## config.mk

```make
export PLATFORM = asap7
export DESIGN_NAME = tone_param_calc_flat
export DESIGN_NICKNAME = d
export VERILOG_FILES = /design/src/rtl/tone_param_calc_pkg.sv /design/src/rtl/tone_param_calc_if.sv /design/src/rtl/tone_param_calc_sat_trunc.sv /design/src/rtl/tone_param_calc.sv /design/src/flat_wrapper.sv
export SDC_FILE = /design/constraint.sdc
export NUM_CORES = 1
export LEC_CHECK = 0
export BUFFER_PORTS_ARGS = -buffer_cell BUFx2_ASAP7_75t_R
export CAP_MARGIN = 20
export CELL_PAD_IN_SITES_DETAIL_PLACEMENT = 0
export CELL_PAD_IN_SITES_GLOBAL_PLACEMENT = 1
export CORE_ASPECT_RATIO = 0.9
export CORE_MARGIN = 1
export CORE_UTILIZATION = 36
export CORNER = BC
export CTS_CLUSTER_SIZE = 24
export DETAILED_ROUTE_END_ITERATION = 12
export PLACE_DENSITY = 0.65
export SYNTH_ARGS = -nofsm -noshare
export SYNTH_HDL_FRONTEND = slang
export SYNTH_SLANG_ARGS = --single-unit
```

## constraint.sdc

```tcl
# times in ps, capacitances in fF
create_clock -name clk -period 920 [get_ports clk]
set_input_delay 92 -clock clk [delete_from_list [all_inputs] [get_ports clk]]
set_output_delay 92 -clock clk [all_outputs]
set_load 5 [all_outputs]
```

## src/rtl/tone_param_calc_pkg.sv

```systemverilog
// Shared types and default constants for the tone parameter calculator.
// Optional amplitude averaging is enabled with TONE_AVG_EN.
package tone_pkg;

    typedef enum logic [2:0] {
        IDLE,
        WAIT_ROOT,
        MUL,
        SAT,
        OUT,
        AVG
    } state_t;

    localparam logic [31:0] FREQ_K_DEF    = 32'd2684354;
    localparam logic [15:0] AMP_GAIN_DEF  = 16'h4000;
    localparam int          AMP_SHIFT_DEF = 14;
    localparam int          AMP_WORD_W    = 16;

endpackage

```

## src/rtl/tone_param_calc_if.sv

```systemverilog
// Peak/root capture inputs and DDS config / amplitude outputs.
// master drives peak/root strobes, slave is the calculator.
interface tone_param_calc_if
    import tone_pkg::*;
#(
    parameter int ADDR_WIDTH = 8,
    parameter int ROOT_WIDTH = 25,
    parameter int PINC_WIDTH = 32
);
    logic                  peak_valid;
    logic [ADDR_WIDTH-1:0] peak_addr;
    logic                  root_valid;
    logic [ROOT_WIDTH-1:0] root_data;
    logic                  cfg_tvalid;
    logic [PINC_WIDTH-1:0] cfg_tdata;
    logic [AMP_WORD_W-1:0] amp_word;
    logic                  busy;
    logic                  err_timeout;

    modport master (
        output peak_valid, peak_addr, root_valid, root_data,
        input  cfg_tvalid, cfg_tdata, amp_word, busy, err_timeout
    );

    modport slave (
        input  peak_valid, peak_addr, root_valid, root_data,
        output cfg_tvalid, cfg_tdata, amp_word, busy, err_timeout
    );
endinterface

```

## src/rtl/tone_param_calc_sat_trunc.sv

```systemverilog
// Unsigned right shift followed by saturation to OUT_W bits.
module sat_trunc #(
    parameter int IN_W  = 40,
    parameter int OUT_W = 32,
    parameter int SHIFT = 0
) (
    input  logic [IN_W-1:0]  din,
    output logic [OUT_W-1:0] dout
);
    logic [IN_W-1:0] sh;

    assign sh = din >> SHIFT;

    generate
        if (IN_W > OUT_W) begin : g_sat
            assign dout = (|sh[IN_W-1:OUT_W]) ? '1 : sh[OUT_W-1:0];
        end else begin : g_pass
            assign dout = OUT_W'(sh);
        end
    endgenerate
endmodule

```

## src/rtl/tone_param_calc.sv

```systemverilog
// Peak bin + root amplitude -> DDS phase increment and amplitude word.
// Define TONE_AVG_EN to average the last 4 amplitude words.
module tone_param_calc
    import tone_pkg::*;
#(
    parameter int          ADDR_WIDTH = 8,
    parameter int          ROOT_WIDTH = 25,
    parameter int          PINC_WIDTH = 32,
    parameter logic [31:0] FREQ_K     = FREQ_K_DEF,
    parameter logic [15:0] AMP_GAIN   = AMP_GAIN_DEF,
    parameter int          AMP_SHIFT  = AMP_SHIFT_DEF,
    parameter int          TIMEOUT    = 64
) (
    input logic               clk,
    input logic               rst,
    tone_param_calc_if.slave  io
);
    localparam int PW   = ADDR_WIDTH + 32;
    localparam int AW   = ROOT_WIDTH + 16;
    localparam int CW   = $clog2(TIMEOUT);
    localparam logic [CW-1:0] CMAX = CW'(TIMEOUT - 1);

    state_t                state;
    logic [ADDR_WIDTH-1:0] addr_q;
    logic [ROOT_WIDTH-1:0] root_q;
    logic [CW-1:0]         cnt;
    logic [PW-1:0]         pinc_full;
    logic [AW-1:0]         amp_full;
    logic [PINC_WIDTH-1:0] pinc_sat;
    logic [PINC_WIDTH-1:0] pinc_cand;
    logic [AMP_WORD_W-1:0] amp_sat;
    logic [AMP_WORD_W-1:0] amp_cand;
    logic                  cfg_tvalid;
    logic [PINC_WIDTH-1:0] cfg_tdata;
    logic [AMP_WORD_W-1:0] amp_word;
    logic                  err_timeout;
`ifdef TONE_AVG_EN
    logic [AMP_WORD_W-1:0] hist [4];
    logic [17:0]           acc;
    logic                  primed;
`endif

    sat_trunc #(.IN_W(PW), .OUT_W(PINC_WIDTH), .SHIFT(0)) u_pinc (
        .din  (pinc_full),
        .dout (pinc_sat)
    );

    sat_trunc #(.IN_W(AW), .OUT_W(AMP_WORD_W), .SHIFT(AMP_SHIFT)) u_amp (
        .din  (amp_full),
        .dout (amp_sat)
    );

    always_ff @(posedge clk) begin
        if (rst) begin
            state       <= IDLE;
            addr_q      <= '0;
            root_q      <= '0;
            cnt         <= '0;
            pinc_full   <= '0;
            amp_full    <= '0;
            pinc_cand   <= '0;
            amp_cand    <= '0;
            cfg_tvalid  <= 1'b0;
            cfg_tdata   <= '0;
            amp_word    <= '0;
            err_timeout <= 1'b0;
`ifdef TONE_AVG_EN
            for (int i = 0; i < 4; i++) hist[i] <= '0;
            acc         <= '0;
            primed      <= 1'b0;
`endif
        end else begin
            cfg_tvalid  <= 1'b0;
            err_timeout <= 1'b0;
            unique case (state)
                IDLE: begin
                    if (io.peak_valid) begin
                        addr_q <= io.peak_addr;
                        cnt    <= '0;
                        state  <= WAIT_ROOT;
                    end
                end
                WAIT_ROOT: begin
                    // root wins over a simultaneous new peak
                    if (io.root_valid) begin
                        root_q <= io.root_data;
                        state  <= MUL;
                    end else if (io.peak_valid) begin
                        addr_q <= io.peak_addr;
                        cnt    <= '0;
                    end else if (cnt == CMAX) begin
                        err_timeout <= 1'b1;
                        state       <= IDLE;
                    end else begin
                        cnt <= cnt + 1'b1;
                    end
                end
                MUL: begin
                    pinc_full <= PW'(addr_q) * PW'(FREQ_K);
                    amp_full  <= AW'(root_q) * AW'(AMP_GAIN);
                    state     <= SAT;
                end
                SAT: begin
                    pinc_cand <= (addr_q == '0) ? '0 : pinc_sat;
                    amp_cand  <= (addr_q == '0) ? '0 : amp_sat;
`ifdef TONE_AVG_EN
                    state     <= AVG;
`else
                    state     <= OUT;
`endif
                end
`ifdef TONE_AVG_EN
                AVG: begin
                    // first frame seeds the whole window
                    if (!primed) begin
                        for (int i = 0; i < 4; i++) hist[i] <= amp_cand;
                        acc    <= {amp_cand, 2'b00};
                        primed <= 1'b1;
                    end else begin
                        hist[0] <= amp_cand;
                        hist[1] <= hist[0];
                        hist[2] <= hist[1];
                        hist[3] <= hist[2];
                        acc     <= acc - 18'(hist[3]) + 18'(amp_cand);
                    end
                    state <= OUT;
                end
`endif
                OUT: begin
                    cfg_tdata  <= pinc_cand;
`ifdef TONE_AVG_EN
                    amp_word   <= acc[17:2];
`else
                    amp_word   <= amp_cand;
`endif
                    cfg_tvalid <= 1'b1;
                    state      <= IDLE;
                end
                default: state <= IDLE;
            endcase
        end
    end

    assign io.cfg_tvalid  = cfg_tvalid;
    assign io.cfg_tdata   = cfg_tdata;
    assign io.amp_word    = amp_word;
    assign io.err_timeout = err_timeout;
    assign io.busy        = (state != IDLE);
endmodule

```

## src/flat_wrapper.sv

```systemverilog
// flat-port wrapper written by rule: the top's interface ports become plain ports
module tone_param_calc_flat import tone_pkg::*;
#(
    parameter int          ADDR_WIDTH = 8,
    parameter int          ROOT_WIDTH = 25,
    parameter int          PINC_WIDTH = 32,
    parameter logic [31:0] FREQ_K     = FREQ_K_DEF,
    parameter logic [15:0] AMP_GAIN   = AMP_GAIN_DEF,
    parameter int          AMP_SHIFT  = AMP_SHIFT_DEF,
    parameter int          TIMEOUT    = 64
)
  (clk, rst, io_peak_valid, io_peak_addr, io_root_valid, io_root_data, io_cfg_tvalid, io_cfg_tdata, io_amp_word, io_busy, io_err_timeout);
  tone_param_calc_if #(.ADDR_WIDTH(ADDR_WIDTH), .ROOT_WIDTH(ROOT_WIDTH), .PINC_WIDTH(PINC_WIDTH)) io_i ();
  input logic clk;
  input logic rst;
  input wire logic [$bits(io_i.peak_valid)-1:0] io_peak_valid;
  input wire logic [$bits(io_i.peak_addr)-1:0] io_peak_addr;
  input wire logic [$bits(io_i.root_valid)-1:0] io_root_valid;
  input wire logic [$bits(io_i.root_data)-1:0] io_root_data;
  output wire logic [$bits(io_i.cfg_tvalid)-1:0] io_cfg_tvalid;
  output wire logic [$bits(io_i.cfg_tdata)-1:0] io_cfg_tdata;
  output wire logic [$bits(io_i.amp_word)-1:0] io_amp_word;
  output wire logic [$bits(io_i.busy)-1:0] io_busy;
  output wire logic [$bits(io_i.err_timeout)-1:0] io_err_timeout;
  assign io_i.peak_valid = io_peak_valid;
  assign io_i.peak_addr = io_peak_addr;
  assign io_i.root_valid = io_root_valid;
  assign io_i.root_data = io_root_data;
  assign io_cfg_tvalid = io_i.cfg_tvalid;
  assign io_cfg_tdata = io_i.cfg_tdata;
  assign io_amp_word = io_i.amp_word;
  assign io_busy = io_i.busy;
  assign io_err_timeout = io_i.err_timeout;
  tone_param_calc #(.ADDR_WIDTH(ADDR_WIDTH), .ROOT_WIDTH(ROOT_WIDTH), .PINC_WIDTH(PINC_WIDTH), .FREQ_K(FREQ_K), .AMP_GAIN(AMP_GAIN), .AMP_SHIFT(AMP_SHIFT), .TIMEOUT(TIMEOUT)) u_core (.clk(clk), .rst(rst), .io(io_i));
endmodule
```

==> flow_metrics.py, run 1 <==
metrics = {
    "synth": {
        "synthesis.area_sq_um": 150,
        "synth-xor-area-share": 0.0733,
        "yosysUniqueCellTypes": 48,
        "synthMostInstantiatedCell": "DFFHQNx1",
        "synth_fa_ha_area_frac": 0.0453,
        "synth_top_area_frac": 0.366,
        "synth-seq-cells": 188,
        "synth-async-reset-ratio": 0,
        "syn-instance-count": 1145,
        "synth_compound_area_frac": 0.236,
        "synth_top_area_cell": "DFFHQNx1",
        "synth_comb_area_leader": "compound AO/OA/AOI/OAI gates",
        "synth_warnings": 1,
        "syn_avg_cell_area_sq_um": 0.131,
        "synth-simple-area-share": 0.197,
        "synth_common_cells": "DFFHQNx1, NAND2x1, OA211x2, INVx1, BUFx2",
        "ys_seq_area_frac": 0.366,
        "synth_top_cells_by_area": "DFFHQNx1, OA211x2, NAND2x1, XNOR2x2, BUFx2",
        "synth_ff_type": "DFFHQNx1",
    },
    "sta": {
        "max_freq_mhz": 1780,
        "slew_headroom": 0.157,
        "setup_viol": 0,
        "finalHoldViolations": 0,
        "clock-skew-final_ps": 16.7,
        "finalSetupTns_ps": 0,
        "setup_slack_ps": 359,
        "rsz0062_at_grt": "false",
        "drv_slew": 0,
        "post-route-period-util": 0.610,
        "worst_pin_slew_ps": 270,
        "final.min_clock_period_ps": 561,
    },
    "power_and_ir_drop": {
        "swShare": 0.331,
        "pwr-share-seq": 0.328,
        "clkPwrFrac": 0.327,
        "power_frac_comb": 0.345,
        "p_switching_uw": 354,
        "worst_ir_drop_vdd_mv": 2.95,
        "cellPowerDensity_nw_per_um2": 6550,
        "leakage_uw": 0.111,
        "p_int_uw": 715,
    },
    "global_route": {
        "grt_pass1_wl_mm": 4.44,
        "grt_pass1_vias": 8392,
        "grt_overflow": 0,
        "grt_usage": 0.0679,
        "top_usage_layer": "M2",
        "use_m3": 0.113,
        "m4_usage": 0.0204,
        "grtUsagem2": 0.185,
        "grt_max_degree": 135,
    },
    "cells_and_area": {
        "final_area_sq_um": 163,
        "fin_nets": 1230,
        "final_util": 0.397,
        "synthToLayoutAreaGrowth_pct": 8.99,
        "fin_cells": 1325,
        "drive_gt1_frac": 0.382,
        "antenna_cells": 0,
    },
    "clocking": {
        "holdBufCountCts": 0,
        "cts-resized-gates": 0,
        "cts_made_buffers": 17,
        "cts_tree": "done",
        "cts.path.max_buffers": 2,
        "clk_pin_slew_ps": 13,
        "cts_setup_buffers": 0,
        "cts_root_buf": "BUFx8",
        "clk_latency_ps": 71,
        "htreeDepth": 4,
        "clkSinkCount": 188,
    },
    "critical_path": {
        "required_ps": 974,
        "worstPathArrival_ps": 615,
        "critical_path.max_fanout": 16,
        "r2r-start": "u_core.addr_q[3]",
        "r2r_slack_ps": 359,
        "crit_type": "reg2reg",
        "cp-end-kind": "flop",
        "ff2ff_path_depth": 13,
        "reg2reg_to": "u_core.pinc_full[21]",
        "startpoint_type": "flop",
    },
    "floorplan": {
        "placeableCoreArea_sq_um": 411,
        "die-area_sq_um": 502,
        "fp-row-count": 71,
        "die_w_um": 23.5,
        "initial_utilization": 0.365,
        "boundaryPins": 88,
        "dieHeight_um": 21.4,
    },
    "worst_hold_path": {
        "holdPathEnd": "u_core.io.err_timeout",
        "holdCritStartpoint": "io_root_valid",
        "hold_path_depth": 3,
        "hp-class": "in2reg",
    },
    "drt": {
        "post_drt_wl_per_cell_um": 2.13,
        "wirelength_mm": 2.82,
        "ant_nets": 0,
        "vias": 9659,
        "drt_iter0_markers": 315,
        "route.detailed.drc": 0,
        "avgViaCountPerCell": 7.29,
        "first_pass_iters": 4,
    },
    "job": {
        "cap_violations": 0,
    },
    "placement": {
        "dp.cells": 1293,
        "port_buffers": 84,
        "globalplace.congestion": 0.560,
        "preCtsSetupSlack_ps": 366,
        "post_dp_cell_area_sq_um": 154,
        "hpwlAfterDp_mm": 2.00,
    },
    "status": {
        "status": "completed",
    },
}
[state kept, by name, indices dropped and copies added (netlist names)]
signal	count
u_core.pinc_cand	29
u_core.amp_cand	16
u_core.io.cfg_tdata	29
u_core.addr_q	8
u_core.pinc_full	29
u_core.state	3
u_core.amp_full	25
u_core.io.cfg_tvalid	1
u_core.io.amp_word	16
u_core.root_q	25
u_core.io.err_timeout	1
u_core.cnt	6
[power by group through the flow]
stage                     Sequential (uW)  Clock, uW  Combinational, uW
after floorplan                       350          0                349
after global placement                361          0                369
after detailed placement              361          0                370
after CTS                             351        353                371
after global routing                  351        364                386
final                                 351        350                369
[kinds of logic after synthesis]
family	Yosys count
adder cells (fa/ha/maj)	39
buffers and inverters	214
AND/OR/NAND/NOR	331
XOR/XNOR	68
other	1
AO/OA/AOI/OAI	304
flip-flops	188
[metrics by stage]
| stage | total power [uW] | hold WS (ps) |
|---|---|---|
| detailed placement | 731 | 45.1 |
| global route | 1100 | 40.8 |
| finish | 1070 | 38.1 |
| global placement | 729 | 45.0 |
| CTS | 1070 | 44.2 |
| floorplan | 699 | 43.6 |
[worst max-delay path, stage by stage, from the launching register on]
cell and delay (ps):
DFFHQNx1 85, FAx1 114, INVx1 32, XNOR2x2 32
FAx1 47, INVx1 15, FAx1 73, OR2x2 32
MAJx2 23, OR3x1 21, INVx1 6, OR2x2 13
XNOR2x2 24, OA211x2 21
[final cells by class]
cell class	count	area [sq um]
fillers	1966	248
repair buffers	92	6.88
clock inverters	14	3.30
inverters	126	5.64
well taps	142	4.14
flip-flops and latches	188	54.8
tie cells	3	0.131
clock buffers	18	5.74
multi-input cells	742	82.7
[cell usage in the layout (no fill, tap or decap), types with 6 or more instances in the layout]
cell type | netlist | routed
OA21x2 | 33 | 33
AND4x1 | 6 | 6
OR3x1 | 31 | 31
AOI21x1 | 14 | 14
DFFHQNx1 | 188 | 188
AND2x2 | 51 | 51
AO32x1 | 6 | 6
OAI21x1 | 9 | 9
NAND2x1 | 142 | 142
BUFx2 | 77 | 84
OAI22x1 | 31 | 31
OR4x1 | 11 | 11
AND3x1 | 19 | 17
XNOR2x2 | 48 | 48
BUFx16f | 0 | 16
XNOR2x1 | 6 | 6
MAJx2 | 16 | 16
OA211x2 | 127 | 127
XOR2x2 | 14 | 14
INVx1 | 122 | 121
AO21x1 | 61 | 61
OR2x2 | 23 | 23
AOI211x1 | 9 | 9
FAx1 | 23 | 23
NOR2x1 | 40 | 40
BUFx3 | 8 | 7
[worst max-delay path by stage]
stage / end / slack [ps] / cells after the start / from
finish: u_core.pinc_full[21] / 359 / 13 / u_core.addr_q[3]
global route: u_core.pinc_full[21] / 341 / 13 / u_core.addr_q[3]
CTS: u_core.pinc_full[21] / 365 / 13 / u_core.addr_q[2]
detailed placement: u_core.pinc_full[21] / 366 / 13 / u_core.addr_q[2]
global placement: u_core.pinc_full[21] / 373 / 13 / u_core.addr_q[2]
floorplan: u_core.pinc_full[21] / 435 / 13 / u_core.addr_q[3]
[routing by layer]
metal  up-vias  wire, um
M2        5354      1390
M7           -         0
M5           0        65
M1        3841         -
M6           0         0
M3         388      1180
M4          76       176
No activity file was read; power rests on OpenSTA's default activity.
==> inputs of run 2 (changes only) <==
Clock period 920 ps to 546 ps, I/O delays scaled along.
==> flow_metrics.py, run 2 (synthesis results as in run 1) <==
metrics = {
    "cells_and_area": {
        "fin_cells": 1338,
        "reg_top3": "u_core.io.cfg_tdata x29, u_core.pinc_cand x29, u_core.pinc_full x29",
        "synthToLayoutAreaGrowth_pct": 9.18,
        "antenna_cells": 0,
        "drive_gt1_frac": 0.389,
        "final_cell_mix": "DFFHQNx1, NAND2x1, OA211x2, INVx1, BUFx2",
        "fin_nets": 1245,
        "final_area_sq_um": 164,
        "layout.cells.most_common": "DFFHQNx1",
    },
    "clocking": {
        "holdBufCountCts": 0,
        "clk_pin_slew_ps": 12,
        "clkSinkCount": 188,
        "cts_made_buffers": 17,
        "cts.path.max_buffers": 2,
        "cts-resized-gates": 0,
        "cts_root_buf": "BUFx8",
        "cts_setup_buffers": 0,
        "cts_tree": "done",
        "clk_latency_ps": 65,
        "htreeDepth": 4,
    },
    "floorplan": {
        "die_w_um": 23.5,
        "boundaryPins": 88,
        "placeableCoreArea_sq_um": 411,
        "die-area_sq_um": 502,
        "fp-row-count": 71,
        "initial_utilization": 0.365,
        "dieHeight_um": 21.4,
    },
    "placement": {
        "dp.cells": 1308,
        "hpwlAfterDp_mm": 2.06,
        "port_buffers": 84,
        "post_dp_cell_area_sq_um": 156,
        "globalplace.congestion": 0.581,
    },
    "drt": {
        "wirelength_mm": 2.85,
        "ant_nets": 0,
        "vias": 9613,
        "drt_iter0_markers": 305,
        "route.detailed.drc": 0,
        "avgViaCountPerCell": 7.18,
        "first_pass_iters": 4,
        "post_drt_wl_per_cell_um": 2.13,
    },
    "sta": {
        "finalSetupTns_ps": 0,
        "post-route-period-util": 0.831,
        "rsz0062_at_grt": "false",
        "worst_pin_slew_ps": 218,
        "slew_headroom": 0.318,
        "setup_viol": 0,
        "clock-skew-final_ps": 11.8,
        "hold_ws_ps": 7.34,
        "drv_slew": 0,
        "final.min_clock_period_ps": 454,
        "max_freq_mhz": 2200,
        "finalHoldViolations": 0,
    },
    "power_and_ir_drop": {
        "worst_ir_drop_vdd_mv": 4.29,
        "cellPowerDensity_nw_per_um2": 11100,
        "leakage_uw": 0.113,
    },
    "job": {
        "cap_violations": 0,
    },
    "critical_path": {
        "crit_type": "reg2reg",
        "critical_path.max_fanout": 15,
        "r2r_slack_ps": 92,
        "cp-end-kind": "flop",
        "worstPathArrival_ps": 507,
        "required_ps": 599,
        "startpoint_type": "flop",
    },
    "global_route": {
        "grt_pass1_wl_mm": 4.47,
        "grt_overflow": 0,
        "grt_max_degree": 57,
        "grt_pass1_vias": 8538,
        "grt_usage": 0.0682,
    },
    "worst_hold_path": {
        "hp-class": "in2reg",
    },
    "status": {
        "status": "completed",
    },
}
==> run 2: final timing paths <==
path                         from                    end  cells past startpoint
max reg2reg      u_core.addr_q[5]   u_core.pinc_full[22]                     15
min reg2reg  u_core.pinc_full[15]   u_core.pinc_cand[15]                      2
max              u_core.addr_q[5]   u_core.pinc_full[22]                     15
min                 io_root_valid  u_core.io.err_timeout                      3
==> run 2: metrics by stage <==
step	util	power [uW]	setup WS, ps
global placement	0.379	1240	101
global route	0.398	1870	79.2
finish	0.398	1820	92.1
floorplan	-	1180	61.4
detailed placement	0.379	1240	94.7
CTS	0.398	1830	100
==> run 2: critical path, cell delays in order, from the launching register on <==
cell,delay (ps)
DFFHQNx1,73
AND2x2,36
XNOR2x2,26
NOR2x1,8
AO21x1,22
FAx1,30
INVx1,12
FAx1,63
OR2x2,30
MAJx2,22
MAJx2,21
MAJx2,21
OA21x2,18
OA31x2,18
XNOR2x1,15
OA211x2,22
==> run 2: power breakdown <==
group	switching (uW)	total, uW	internal (uW)
Clock	218	598	379
Sequential	19.5	577	557
Combinational	325	647	322
==> run 2: area by class of cell <==
type,instances,area [sq um]
multi-input cells,742,82.7
inverters,126,5.64
repair buffers,107,8.43
well taps,142,4.14
tie cells,3,0.131
fillers,1957,247
clock buffers,24,7.07
clock inverters,6,0.714
flip-flops and latches,188,54.8
==> run 2: routing by layer <==
layer  vias to the layer above  track usage  wire length, um
M1                        3870            -                -
M2                        5334        0.182             1380
M3                         342        0.118             1240
M4                          67       0.0195              175
M5                           0       0.0161               57
M6                           0            0                0
M7                           -            0                0
